$ cat src/rtl/wrap_counter_pkg.sv
// Shared core configuration: queue depths, pointer increment widths
// and the width helper used by the queue-pointer counters.
package wrap_counter_pkg;

  localparam int ROB_DEPTH  = 48;
  localparam int IQ_DEPTH   = 24;
  localparam int LSQ_DEPTH  = 20;

  localparam int DISPATCH_W = 4;
  localparam int COMMIT_W   = 4;

  function automatic int clog2_f1(input int n);
    int r;
    r = $clog2(n);
    return (r < 1) ? 1 : r;
  endfunction

endpackage

$ cat src/rtl/wrap_counter_mod_adder.sv
// Combinational modulo-DEPTH add of a pre-clamped increment.
module mod_adder #(
  parameter int DEPTH = 8,
  parameter int WIDTH = 3
) (
  input  logic [WIDTH-1:0] count,
  input  logic [WIDTH:0]   i,
  output logic [WIDTH-1:0] next,
  output logic             wrap
);

  localparam logic [WIDTH:0] DEPTH_V = (WIDTH+1)'(DEPTH);

  logic [WIDTH:0] s;

  assign s    = {1'b0, count} + i;
  assign wrap = (s >= DEPTH_V);
  // The result fits in WIDTH bits, so the subtract can run mod 2^WIDTH.
  assign next = wrap ? (s[WIDTH-1:0] - DEPTH_V[WIDTH-1:0])
                     : s[WIDTH-1:0];

endmodule

$ cat src/rtl/wrap_counter_reg.sv
// Register primitive: asynchronous active-low reset to zero.
module prim_reg #(
  parameter int W = 1
) (
  input  logic         clk,
  input  logic         rst_aL,
  input  logic [W-1:0] d,
  output logic [W-1:0] q
);

  always_ff @(posedge clk or negedge rst_aL) begin
    if (!rst_aL) q <= '0;
    else         q <= d;
  end

endmodule

$ cat src/rtl/wrap_counter.sv
// Modulo-DEPTH multi-increment pointer with load and wrap pulse.
// Phase flop present only when WRAP_COUNTER_PHASE_EN is defined.
module wrap_counter
  import wrap_counter_pkg::*;
#(
  parameter  int DEPTH   = 8,
  parameter  int MAX_INC = 1,
  localparam int WIDTH   = clog2_f1(DEPTH),
  localparam int INC_W   = $clog2(MAX_INC + 1)
) (
  input  logic             clk,
  input  logic             rst_aL,
  input  logic             en,
  input  logic [INC_W-1:0] inc,
  input  logic             load,
  input  logic [WIDTH-1:0] load_val,
  input  logic             load_phase,
  output logic [WIDTH-1:0] count,
  output logic             phase,
  output logic             wrapped
);

  localparam logic [WIDTH:0]   DEPTH_V = (WIDTH+1)'(DEPTH);
  localparam logic [INC_W-1:0] MAX_V   = INC_W'(MAX_INC);

  logic [INC_W-1:0] inc_c;
  logic [WIDTH:0]   i;
  logic [WIDTH-1:0] sum;
  logic             wrap;
  logic [WIDTH-1:0] count_d;
  logic             wrapped_d;
  logic             lv_ok;

  assign inc_c = (inc > MAX_V) ? MAX_V : inc;
  assign i     = (WIDTH+1)'(inc_c);
  assign lv_ok = ({1'b0, load_val} < DEPTH_V);

  mod_adder #(
    .DEPTH (DEPTH),
    .WIDTH (WIDTH)
  ) u_add (
    .count (count),
    .i     (i),
    .next  (sum),
    .wrap  (wrap)
  );

  always_comb begin
    count_d   = count;
    wrapped_d = 1'b0;
    unique case (1'b1)
      load: begin
        count_d = lv_ok ? load_val : '0;
      end
      (en && !load): begin
        count_d   = sum;
        wrapped_d = wrap;
      end
      default: ;
    endcase
  end

  prim_reg #(.W(WIDTH)) u_count (
    .clk    (clk),
    .rst_aL (rst_aL),
    .d      (count_d),
    .q      (count)
  );

  prim_reg #(.W(1)) u_wrapped (
    .clk    (clk),
    .rst_aL (rst_aL),
    .d      (wrapped_d),
    .q      (wrapped)
  );

`ifdef WRAP_COUNTER_PHASE_EN
  logic phase_d;

  assign phase_d = load        ? load_phase :
                   (en & wrap) ? ~phase     :
                                 phase;

  prim_reg #(.W(1)) u_phase (
    .clk    (clk),
    .rst_aL (rst_aL),
    .d      (phase_d),
    .q      (phase)
  );
`else
  logic unused_load_phase;

  assign unused_load_phase = load_phase;
  assign phase             = 1'b0;
`endif

endmodule

$ cat config.mk
export PLATFORM = ihp-sg13g2
export DESIGN_NAME = wrap_counter
export DESIGN_NICKNAME = d
export VERILOG_FILES = /design/src/rtl/wrap_counter_pkg.sv /design/src/rtl/wrap_counter_mod_adder.sv /design/src/rtl/wrap_counter_reg.sv /design/src/rtl/wrap_counter.sv
export SDC_FILE = /design/constraint.sdc
export NUM_CORES = 1
export LEC_CHECK = 0
export ABC_AREA = 1
export BUFFER_PORTS_ARGS = -buffer_cell sg13g2_buf_2
export CAP_MARGIN = 20
export CORE_AREA = 25 25 88 91
export CTS_BUF_LIST = sg13g2_buf_4 sg13g2_buf_8
export DETAILED_ROUTE_END_ITERATION = 6
export DIE_AREA = 0 0 113 116
export GPL_TIMING_DRIVEN = 1
export PLACE_DENSITY = 0.3
export SLEW_MARGIN = 20
export SYNTH_ARGS = -nofsm -noshare
export SYNTH_HDL_FRONTEND = slang
export SYNTH_SLANG_ARGS = --single-unit
$ cat constraint.sdc
create_clock -name clk -period 1.9 [get_ports clk]
set_clock_uncertainty 0.1 [all_clocks]
set_input_delay 0.095 -clock clk [delete_from_list [all_inputs] [get_ports clk]]
set_output_delay 0.095 -clock clk [all_outputs]
set_load 0.03 [all_outputs]
==> metrics.cfg, run 1 <==
[cts]
cts_buffer_depth = 2
cts_root_buf = buf_4
htreeDepth = 1
clkTransAtPathRegs_ns = 0.03
clk_latency_ns = 0.15
cts_tree = built
cts_sinks = 4
cts_buffers = 3
cts_hold_buf = 0
cts_resized = 0
postCtsSetupBuffers = 0

[floorplanning]
nWellTaps = 0
fp.coreArea_um2 = 4010
die_w_um = 113
die_y_um = 116
num_rows = 17
io_pins = 14
initial_utilization_pct = 9.64
dieArea_um2 = 13100

[hold_path]
hold_class = in2async

[pwr]
swShare_pct = 19.2
peakVddDrop_uv = 1160
intPower_w = 0.000193
p_switching_w = 0.0000458
comb_power_share_pct = 13.7
leakagePower_nw = 218
seqPwrFrac_pct = 53.1
p_clk_share_pct = 33.2
powerDensity_nw_per_um2 = 457

[timing]
rsz0062_at_grt = no
drv_slew = 0
worst_pin_slew_ns = 0.133
setup_viol = 0
fmax_mhz = 1370
drv_fanout = 0
period_share_pct = 38.5
slew-limit-headroom_pct = 94.7
fin_tns_setup_ns = 0
whs_ns = 0.0380
hold_viol = 0
min_period_ns = 0.731

[status]
status = complete, no violations

[layout]
drive_gt1_share_pct = 41.0
final_common_cell = buf_2
final-instance-count-excl-fill = 39
layout.nets = 50
n_antenna_cell = 0
mostFrequentLayoutCells = buf_2 (11), nand2_1 (6), nand3_1 (5), dfrbpq_1 (4), buf_4 (3)
area_growth_pct = 35.2
postLayoutCellArea_um2 = 523

[worst_setup_path]
cp.required_ns = 1.84
crit_path_end_kind = flop
path_max_fanout = 6
critical_path_class = reg2reg
arrival_ns = 0.67
cp-start-kind = flop

[synthesis]
netlist.area_leader.share_pct = 50.7
ys_ff_latch = 4
syn_area_per_cell_um2 = 14.9
synth_simple_gate_area_share_pct = 38.5
synthXorXnorAreaFrac_pct = 0
ys_seq_area_share_pct = 50.7
yosysTopAreaCell = dfrbpq_1
synth_nets = 35
synth_area_um2 = 386
synth.yosys.warnings = 1
synth_compound_area_share_pct = 5.62
netlist_instances = 26
yosys-mux-area-fraction_pct = 0
ys_top_cells_by_area = dfrbpq_1 (51%), nand3_1 (12%), nand2_1 (11%)
synth_comb_area_leader = simple AND/OR/NAND/NOR gates
yosysUniqueCellTypes = 13

[detailed_routing]
vias = 206
first_iter_violations = 2
antenna_left = 0
drc_errors = 0
firstDrtPassIters = 2
wl_mm = 1.08
via_per_inst = 5.28
wl_per_cell_um = 27.6

[job]
drv_cap = 0

[grt]
antenna_found_initial = 0
grt_usage_pct = 1.31
grt_pass1_vias = 241
overflow = 0
grt_max_degree = 7
grt_pass1_wl_mm = 1.63

[placed_design]
dp_cells = 36
dp_hpwl_um = 938
port_buffers = 11
place_area_um2 = 479
gp_congestion = 0.478

[flip-flops by register name, indices dropped and copies added (netlist names)]
| register | count |
|---|---|
| u_wrapped.q | 1 |
| u_count.q | 3 |
[per-layer routing]
| layer | up-vias | global-route usage (%) | routed length, um |
|---|---|---|---|
| Metal1 | 116 | - | - |
| Metal2 | 90 | 3.09 | 552 |
| Metal3 | 0 | 2.21 | 523 |
| Metal4 | 0 | 0 | 0 |
| Metal5 | - | 0 | 0 |
[cells in the mapped netlist]
master and number:
or2_2 1, nand2b_1 1, nor2b_1 1, nand3_1 5, buf_1 1, nand4_1 1
nor2_1 1, inv_1 1, nand2_1 6, tielo 1, dfrbpq_1 4, a22oi_1 2
nor2b_2 1
[final timing paths]
kind / startpoint / endpoint / slack (ns) / cells after the start
hold reg to reg: u_count.q[2]$_DFFE_PN0P_ / u_wrapped.q$_DFF_PN0_ / 0.24 / 2
hold / removal: rst_aL / u_wrapped.q$_DFF_PN0_ / 0.04 / 1
max in group asynchronous: rst_aL / u_count.q[2]$_DFFE_PN0P_ / 1.64 / 1
setup / recovery: u_count.q[0]$_DFFE_PN0P_ / u_count.q[2]$_DFFE_PN0P_ / 1.17 / 4
setup reg to reg: u_count.q[0]$_DFFE_PN0P_ / u_count.q[2]$_DFFE_PN0P_ / 1.17 / 4
min in group clk: inc / u_wrapped.q$_DFF_PN0_ / 0.04 / 3
[through the flow]
step	util [%]	setup slack, ns	total power [W]
CTS	13.0	1.15	0.000243
global placement	11.9	1.16	0.000162
floorplan	-	1.12	0.000146
finish	13.0	1.17	0.000239
detailed placement	11.9	1.16	0.000162
global route	13.0	1.10	0.000253
[final cells by class]
| class | instances | area (um^2) |
|---|---|---|
| clock buffers | 3 | 43.5 |
| fillers | 312 | 3490 |
| inverters | 1 | 5.44 |
| multi-input cells | 19 | 171 |
| flip-flops and latches | 4 | 196 |
| tie cells | 1 | 7.26 |
| repair buffers | 11 | 99.8 |
[logic make-up after synthesis]
kind of cell | count (synthesis)
compound gates | 2
other cells | 1
flops | 4
buf+inv | 2
simple gates | 17
[power by group through the flow]
stage / clock network (W) / registers [W] / logic [W]
2_1_floorplan: 0 / 0.000133 / 0.0000124
3_5_place_dp: 0 / 0.000128 / 0.0000335
3_3_place_gp: 0 / 0.000128 / 0.0000338
4_1_cts: 0.0000823 / 0.000127 / 0.0000336
6_report: 0.0000794 / 0.000127 / 0.0000326
5_1_grt: 0.0000879 / 0.000128 / 0.0000365
[worst max-delay path, stage by stage, from the launching register on]
cell and delay [ns]:
dfrbpq_1 0.23, nand3_1 0.12, nand2_1 0.05, nand3_1 0.08, nand2_1 0.04
Power figures use the tool's default switching activity.
==> run 2, diff against run 1 <==
==> constraint.sdc (replaced) <==
create_clock -name clk -period 0.8 [get_ports clk]
set_clock_uncertainty 0.1 [all_clocks]
set_input_delay 0.04 -clock clk [delete_from_list [all_inputs] [get_ports clk]]
set_output_delay 0.04 -clock clk [all_outputs]
set_load 0.03 [all_outputs]
==> run 2 against run 1 <==
Effect of this change:
- the flow now finishes with violations (hold timing)
- fmax is 0.68% higher
- combinational power is 150% higher
- clock power is 140% higher
- sequential power is 140% higher
- routed wire length is 0.65% higher
- hold slack worse by 0.050 ns
- die area stayed put
- critical path type unchanged
==> metrics.cfg, run 2 (synthesis results as in run 1) <==
[worst_setup_path]
critical_path_class = reg2reg
worstPathCellList = nand3_1, nand2_1, nand3_1, nand2_1
cp.required_ns = 0.74
path_max_fanout = 6
crit_slowest_cell = dfrbpq_1
max_stage_delay_ns = 0.23
crit_buf_inv = 0
cp-start-kind = flop
crit_path_end_kind = flop
path_delay_family = simple AND/OR/NAND/NOR gates
arrival_ns = 0.66
r2r_slack_ns = 0.07

[cts]
cts_buffers = 3
clk_latency_ns = 0.15
cts_root_buf = buf_4
cts_buffer_depth = 2
clkTransAtPathRegs_ns = 0.03
postCtsSetupBuffers = 0
cts_tree = built
cts_resized = 0
cts_sinks = 4
htreeDepth = 1

[layout]
fillers = 312
final_common_cell = buf_2
regMostFlops = u_count.q
reg_top3 = u_count.q x3, u_wrapped.q x1
postLayoutCellArea_um2 = 539
n_antenna_cell = 0
mostFrequentLayoutCells = buf_2 (11), nand2_1 (6), nand3_1 (5), dfrbpq_1 (4), buf_4 (3)
area_growth_pct = 39.4
largest_register_ffs = 3
drive_gt1_share_pct = 40.0
layout.nets = 51

[timing]
whs_ns = -0.0117
min_period_ns = 0.726
drv_slew = 0
fin_tns_setup_ns = 0
drv_fanout = 0
setup_slack_ns = 0.0743
period_share_pct = 90.7
hold_viol = 3
rsz0062_at_grt = no
fmax_mhz = 1380
slew-limit-headroom_pct = 94.7
setup_viol = 0
worst_pin_slew_ns = 0.133

[floorplanning]
initial_utilization_pct = 9.64
fp.coreArea_um2 = 4010
dieArea_um2 = 13100
die_w_um = 113
nWellTaps = 0
io_pins = 14
die_y_um = 116
num_rows = 17

[pwr]
p_switching_w = 0.000109
seqPwrFrac_pct = 52.9
p_clk_share_pct = 33.0
intPower_w = 0.000461
total_power_w = 0.000571
leakagePower_nw = 217
peakVddDrop_uv = 2900
swShare_pct = 19.2
comb_power_share_pct = 14.1
powerDensity_nw_per_um2 = 1060

[detailed_routing]
wl_mm = 1.08
drc_errors = 0
firstDrtPassIters = 2
antenna_left = 0
wl_per_cell_um = 27.1
via_per_inst = 5.18
vias = 207
first_iter_violations = 6

[grt]
grt_pass1_wl_mm = 1.68
grt_max_degree = 7
grt_usage_pct = 1.33
overflow = 0
antenna_found_initial = 0
grt_pass1_vias = 252

[placed_design]
gp_congestion = 0.478
port_buffers = 11
place_ws_ns = 0.0594
place_area_um2 = 479
dp_hpwl_um = 938

[hold_path]
hold_class = in2reg

[status]
violations = hold timing
status = finished with violations

[job]
drv_cap = 0

run 2: cell count changes in the layout (fill, tap and decap cells not counted):
cell,previous run,this run
dlygate4sd3_1,0,1
run 2: metal layers:
| layer | vias to the layer above | routed length [um] | track usage [%] |
|---|---|---|---|
| Metal1 | 118 | - | - |
| Metal2 | 89 | 558 | 3.13 |
| Metal3 | 0 | 524 | 2.27 |
| Metal4 | 0 | 0 | 0 |
| Metal5 | - | 0 | 0 |
run 2: power groups by stage:
stage | registers (W) | clock network, W | logic (W)
6_report | 0.000302 | 0.000188 | 0.0000805
5_1_grt | 0.000304 | 0.000209 | 0.0000900
4_1_cts | 0.000303 | 0.000195 | 0.0000859
3_5_place_dp | 0.000305 | 0 | 0.0000795
3_3_place_gp | 0.000304 | 0 | 0.0000803
2_1_floorplan | 0.000316 | 0 | 0.0000295
run 2: path summary, 6_finish.rpt:
path	from	endpoint	depth (start not counted)
worst max-delay path	u_count.q[0]$_DFFE_PN0P_	u_count.q[2]$_DFFE_PN0P_	4
worst min-delay path	inc	u_wrapped.q$_DFF_PN0_	3
worst max register to register	u_count.q[0]$_DFFE_PN0P_	u_count.q[2]$_DFFE_PN0P_	4
worst min register to register	u_count.q[2]$_DFFE_PN0P_	u_wrapped.q$_DFF_PN0_	2
max in group asynchronous	rst_aL	u_count.q[2]$_DFFE_PN0P_	2
min in group asynchronous	rst_aL	u_wrapped.q$_DFF_PN0_	2
run 2: area by class of cell:
class | count | area [um^2] | area share [%]
clock buffers | 3 | 43.5 | 8.08
inverters | 1 | 5.44 | 1.01
multi-input cells | 19 | 171 | 31.6
flip-flops and latches | 4 | 196 | 36.4
tie cells | 1 | 7.26 | 1.35
repair buffers | 12 | 116 | 21.5
run 2: timing repair:
item	4_1_cts	5_1_grt
hold endpoints to repair	5	0
endpoints found under the setup margin	0	2
hold buffers	2	0
run 2: worst min-delay path, cell delays in order:
cell and delay, ns:
buf_2 0.07, nand4_1 0.06, nor2b_1 0.04
run 2: through the flow:
stage               instances  util [%]
global route               40      13.4
floorplan                  26         -
detailed placement         36      11.9
CTS                        41      13.8
global placement           36      11.9
finish                     40      13.4
==> run 3, diff against run 2 <==
--- a/config.mk
+++ b/config.mk
@@ -8,10 +8,10 @@
 export ABC_AREA = 1
 export BUFFER_PORTS_ARGS = -buffer_cell sg13g2_buf_2
 export CAP_MARGIN = 20
-export CORE_AREA = 25 25 88 91
+export CORE_AREA = 22 22 85 88
 export CTS_BUF_LIST = sg13g2_buf_4 sg13g2_buf_8
 export DETAILED_ROUTE_END_ITERATION = 6
-export DIE_AREA = 0 0 113 116
+export DIE_AREA = 0 0 107 110
 export GPL_TIMING_DRIVEN = 1
 export PLACE_DENSITY = 0.3
 export SLEW_MARGIN = 20
==> run 3 against run 2 <==
Effect of this change:
- the run now ends clean
- register-to-register slack about the same
- routed wire length down 3.2%
- total power up 0.69%
- setup slack worse by 0.0031 ns
- critical path depth unchanged
- sequential power about the same
- fmax down 0.43%
- non-clock buffer count up 1
- clock power about the same
==> metrics.cfg, run 3 (synthesis results as in run 1) <==
[status]
status = complete, no violations

[worst_setup_path]
crit_path_end_kind = flop
rr_startpoint = u_count.q[1]$_DFFE_PN0P_
ff2ff_path_depth = 4
path_delay_family = simple AND/OR/NAND/NOR gates
critical_path_class = reg2reg
cp.required_ns = 0.74
worstPathCellList = nand3_1, nand2_1, nand3_1, nand2_1
max_stage_delay_ns = 0.22
crit_buf_inv = 0
timing.rr.end = u_count.q[2]$_DFFE_PN0P_
path_max_fanout = 5
r2r_slack_ns = 0.07
cp-start-kind = flop
crit_slowest_cell = dfrbpq_1
arrival_ns = 0.66

[placed_design]
gp_congestion = 0.489
port_buffers = 11
dp_cells = 36

[timing]
rsz0062_at_grt = no
slew-limit-headroom_pct = 95.2
drv_fanout = 0
min_period_ns = 0.729
fin_tns_setup_ns = 0
hold_viol = 0
setup_viol = 0
period_share_pct = 91.1
drv_slew = 0
fmax_mhz = 1370
worst_pin_slew_ns = 0.121

[detailed_routing]
first_iter_violations = 9
via_per_inst = 4.93
wirelength_metal2_um = 549
antenna_left = 0
metal4WireLength_um = 0
wl_per_cell_um = 25.5
firstDrtPassIters = 2
drc_errors = 0
vias = 202
dr_wl_metal3_um = 498
wl_mm = 1.05

[layout]
area_growth_pct = 43.7
mostFrequentLayoutCells = buf_2 (11), nand2_1 (6), nand3_1 (5), buf_4 (3), dfrbpq_1 (3)
layout.nets = 52
final-instance-count-excl-fill = 41
final_common_cell = buf_2
regMostFlops = u_count.q
largest_register_ffs = 3
n_antenna_cell = 0
reg_top3 = u_count.q x3, u_wrapped.q x1
drive_gt1_share_pct = 41.5

[floorplanning]
nWellTaps = 0
io_pins = 14
fp.coreArea_um2 = 4040
die_y_um = 110
initial_utilization_pct = 9.56
num_rows = 17
dieArea_um2 = 11800
die_w_um = 107

[pwr]
intPower_w = 0.000464
swShare_pct = 19.1
powerDensity_nw_per_um2 = 1030
p_switching_w = 0.000110
comb_power_share_pct = 14.4
seqPwrFrac_pct = 52.7
peakVddDrop_uv = 1570
p_clk_share_pct = 32.8
leakagePower_nw = 217

[cts]
clk_latency_ns = 0.15
htreeDepth = 1
cts_sinks = 4
cts_buffer_depth = 2
cts_root_buf = buf_4
cts_tree = built
clkTransAtPathRegs_ns = 0.03
cts_buffers = 3

[hold_path]
hold_class = in2reg
min_delay_worst_endpoint = u_count.q[0]$_DFFE_PN0P_
min_from = load_val[0]
min_path_cells = 3

[grt]
grt_pass1_vias = 231
overflow = 0
grt_max_degree = 7
antenna_found_initial = 0
grt_pass1_wl_mm = 1.52
grt_usage_pct = 1.37

[job]
drv_cap = 0

-- run 3: cell types whose count changed in the layout (fill, tap and decap cells not counted) --
| cell | change |
|---|---|
| dfrbpq_1 | -1 |
| dfrbpq_2 | +1 |
| dlygate4sd2_1 | +1 |
-- run 3: repair_timing --
| item | CTS | global route |
|---|---|---|
| endpoints found under the hold margin | 5 | 0 |
| resized for setup | 0 | 2 |
| setup buffers | 0 | 0 |
| hold buffers | 2 | 0 |
| setup endpoints to repair | 0 | 1 |
-- run 3: per-layer routing --
layer,share of wire [%],GRT usage [%],vias up
Metal1,-,-,120
Metal2,52,3.10,82
Metal3,48,2.45,0
Metal4,0,0,0
Metal5,0,0,-
-- run 3: layout make-up --
cell class              instances  area (um^2)
fillers                       316         3490
flip-flops and latches          4          198
multi-input cells              19          171
repair buffers                 13          131
clock buffers                   3         43.5
tie cells                       1         7.26
inverters                       1         5.44
-- run 3: metrics by stage --
stage / total power, W / hold slack, ns / worst slack, ns / cell area (um^2) / utilization (%)
global route: 0.000605 / 0.00763 / 0.00422 / 555 / 13.7
detailed placement: 0.000384 / 0.146 / 0.0588 / 479 / 11.9
CTS: 0.000584 / 0.00357 / 0.0335 / 555 / 13.7
floorplan: 0.000346 / 0.0370 / 0.0211 / 386 / -
finish: 0.000574 / 0.00121 / 0.0712 / 555 / 13.7
global placement: 0.000384 / 0.144 / 0.0575 / 479 / 11.9
-- run 3: worst max-delay path by stage --
| stage | from | end | depth (start not counted) | slack [ns] |
|---|---|---|---|---|
| 2_1_floorplan | u_count.q[0]$_DFFE_PN0P_ | u_count.q[2]$_DFFE_PN0P_ | 4 | 0.02 |
| 3_3_place_gp | u_count.q[0]$_DFFE_PN0P_ | u_count.q[2]$_DFFE_PN0P_ | 4 | 0.06 |
| 3_5_place_dp | u_count.q[0]$_DFFE_PN0P_ | u_count.q[2]$_DFFE_PN0P_ | 4 | 0.06 |
| 4_1_cts | inc | u_count.q[2]$_DFFE_PN0P_ | 5 | 0.03 |
| 5_1_grt | u_count.q[1]$_DFFE_PN0P_ | u_count.q[2]$_DFFE_PN0P_ | 4 | 0.004 |
| 6_report | u_count.q[1]$_DFFE_PN0P_ | u_count.q[2]$_DFFE_PN0P_ | 4 | 0.07 |
-- run 3: power by group through the flow --
stage | logic (W) | clock network, W | registers (W)
2_1_floorplan | 0.0000295 | 0 | 0.000316
5_1_grt | 0.0000911 | 0.000208 | 0.000306
3_5_place_dp | 0.0000797 | 0 | 0.000304
4_1_cts | 0.0000858 | 0.000196 | 0.000302
6_report | 0.0000829 | 0.000189 | 0.000303
3_3_place_gp | 0.0000800 | 0 | 0.000304
-- run 3: worst reg2reg max path, stage by stage (launching register included) --
cell      delay, ns
dfrbpq_1       0.22
nand3_1        0.12
nand2_1        0.05
nand3_1        0.08
nand2_1        0.04
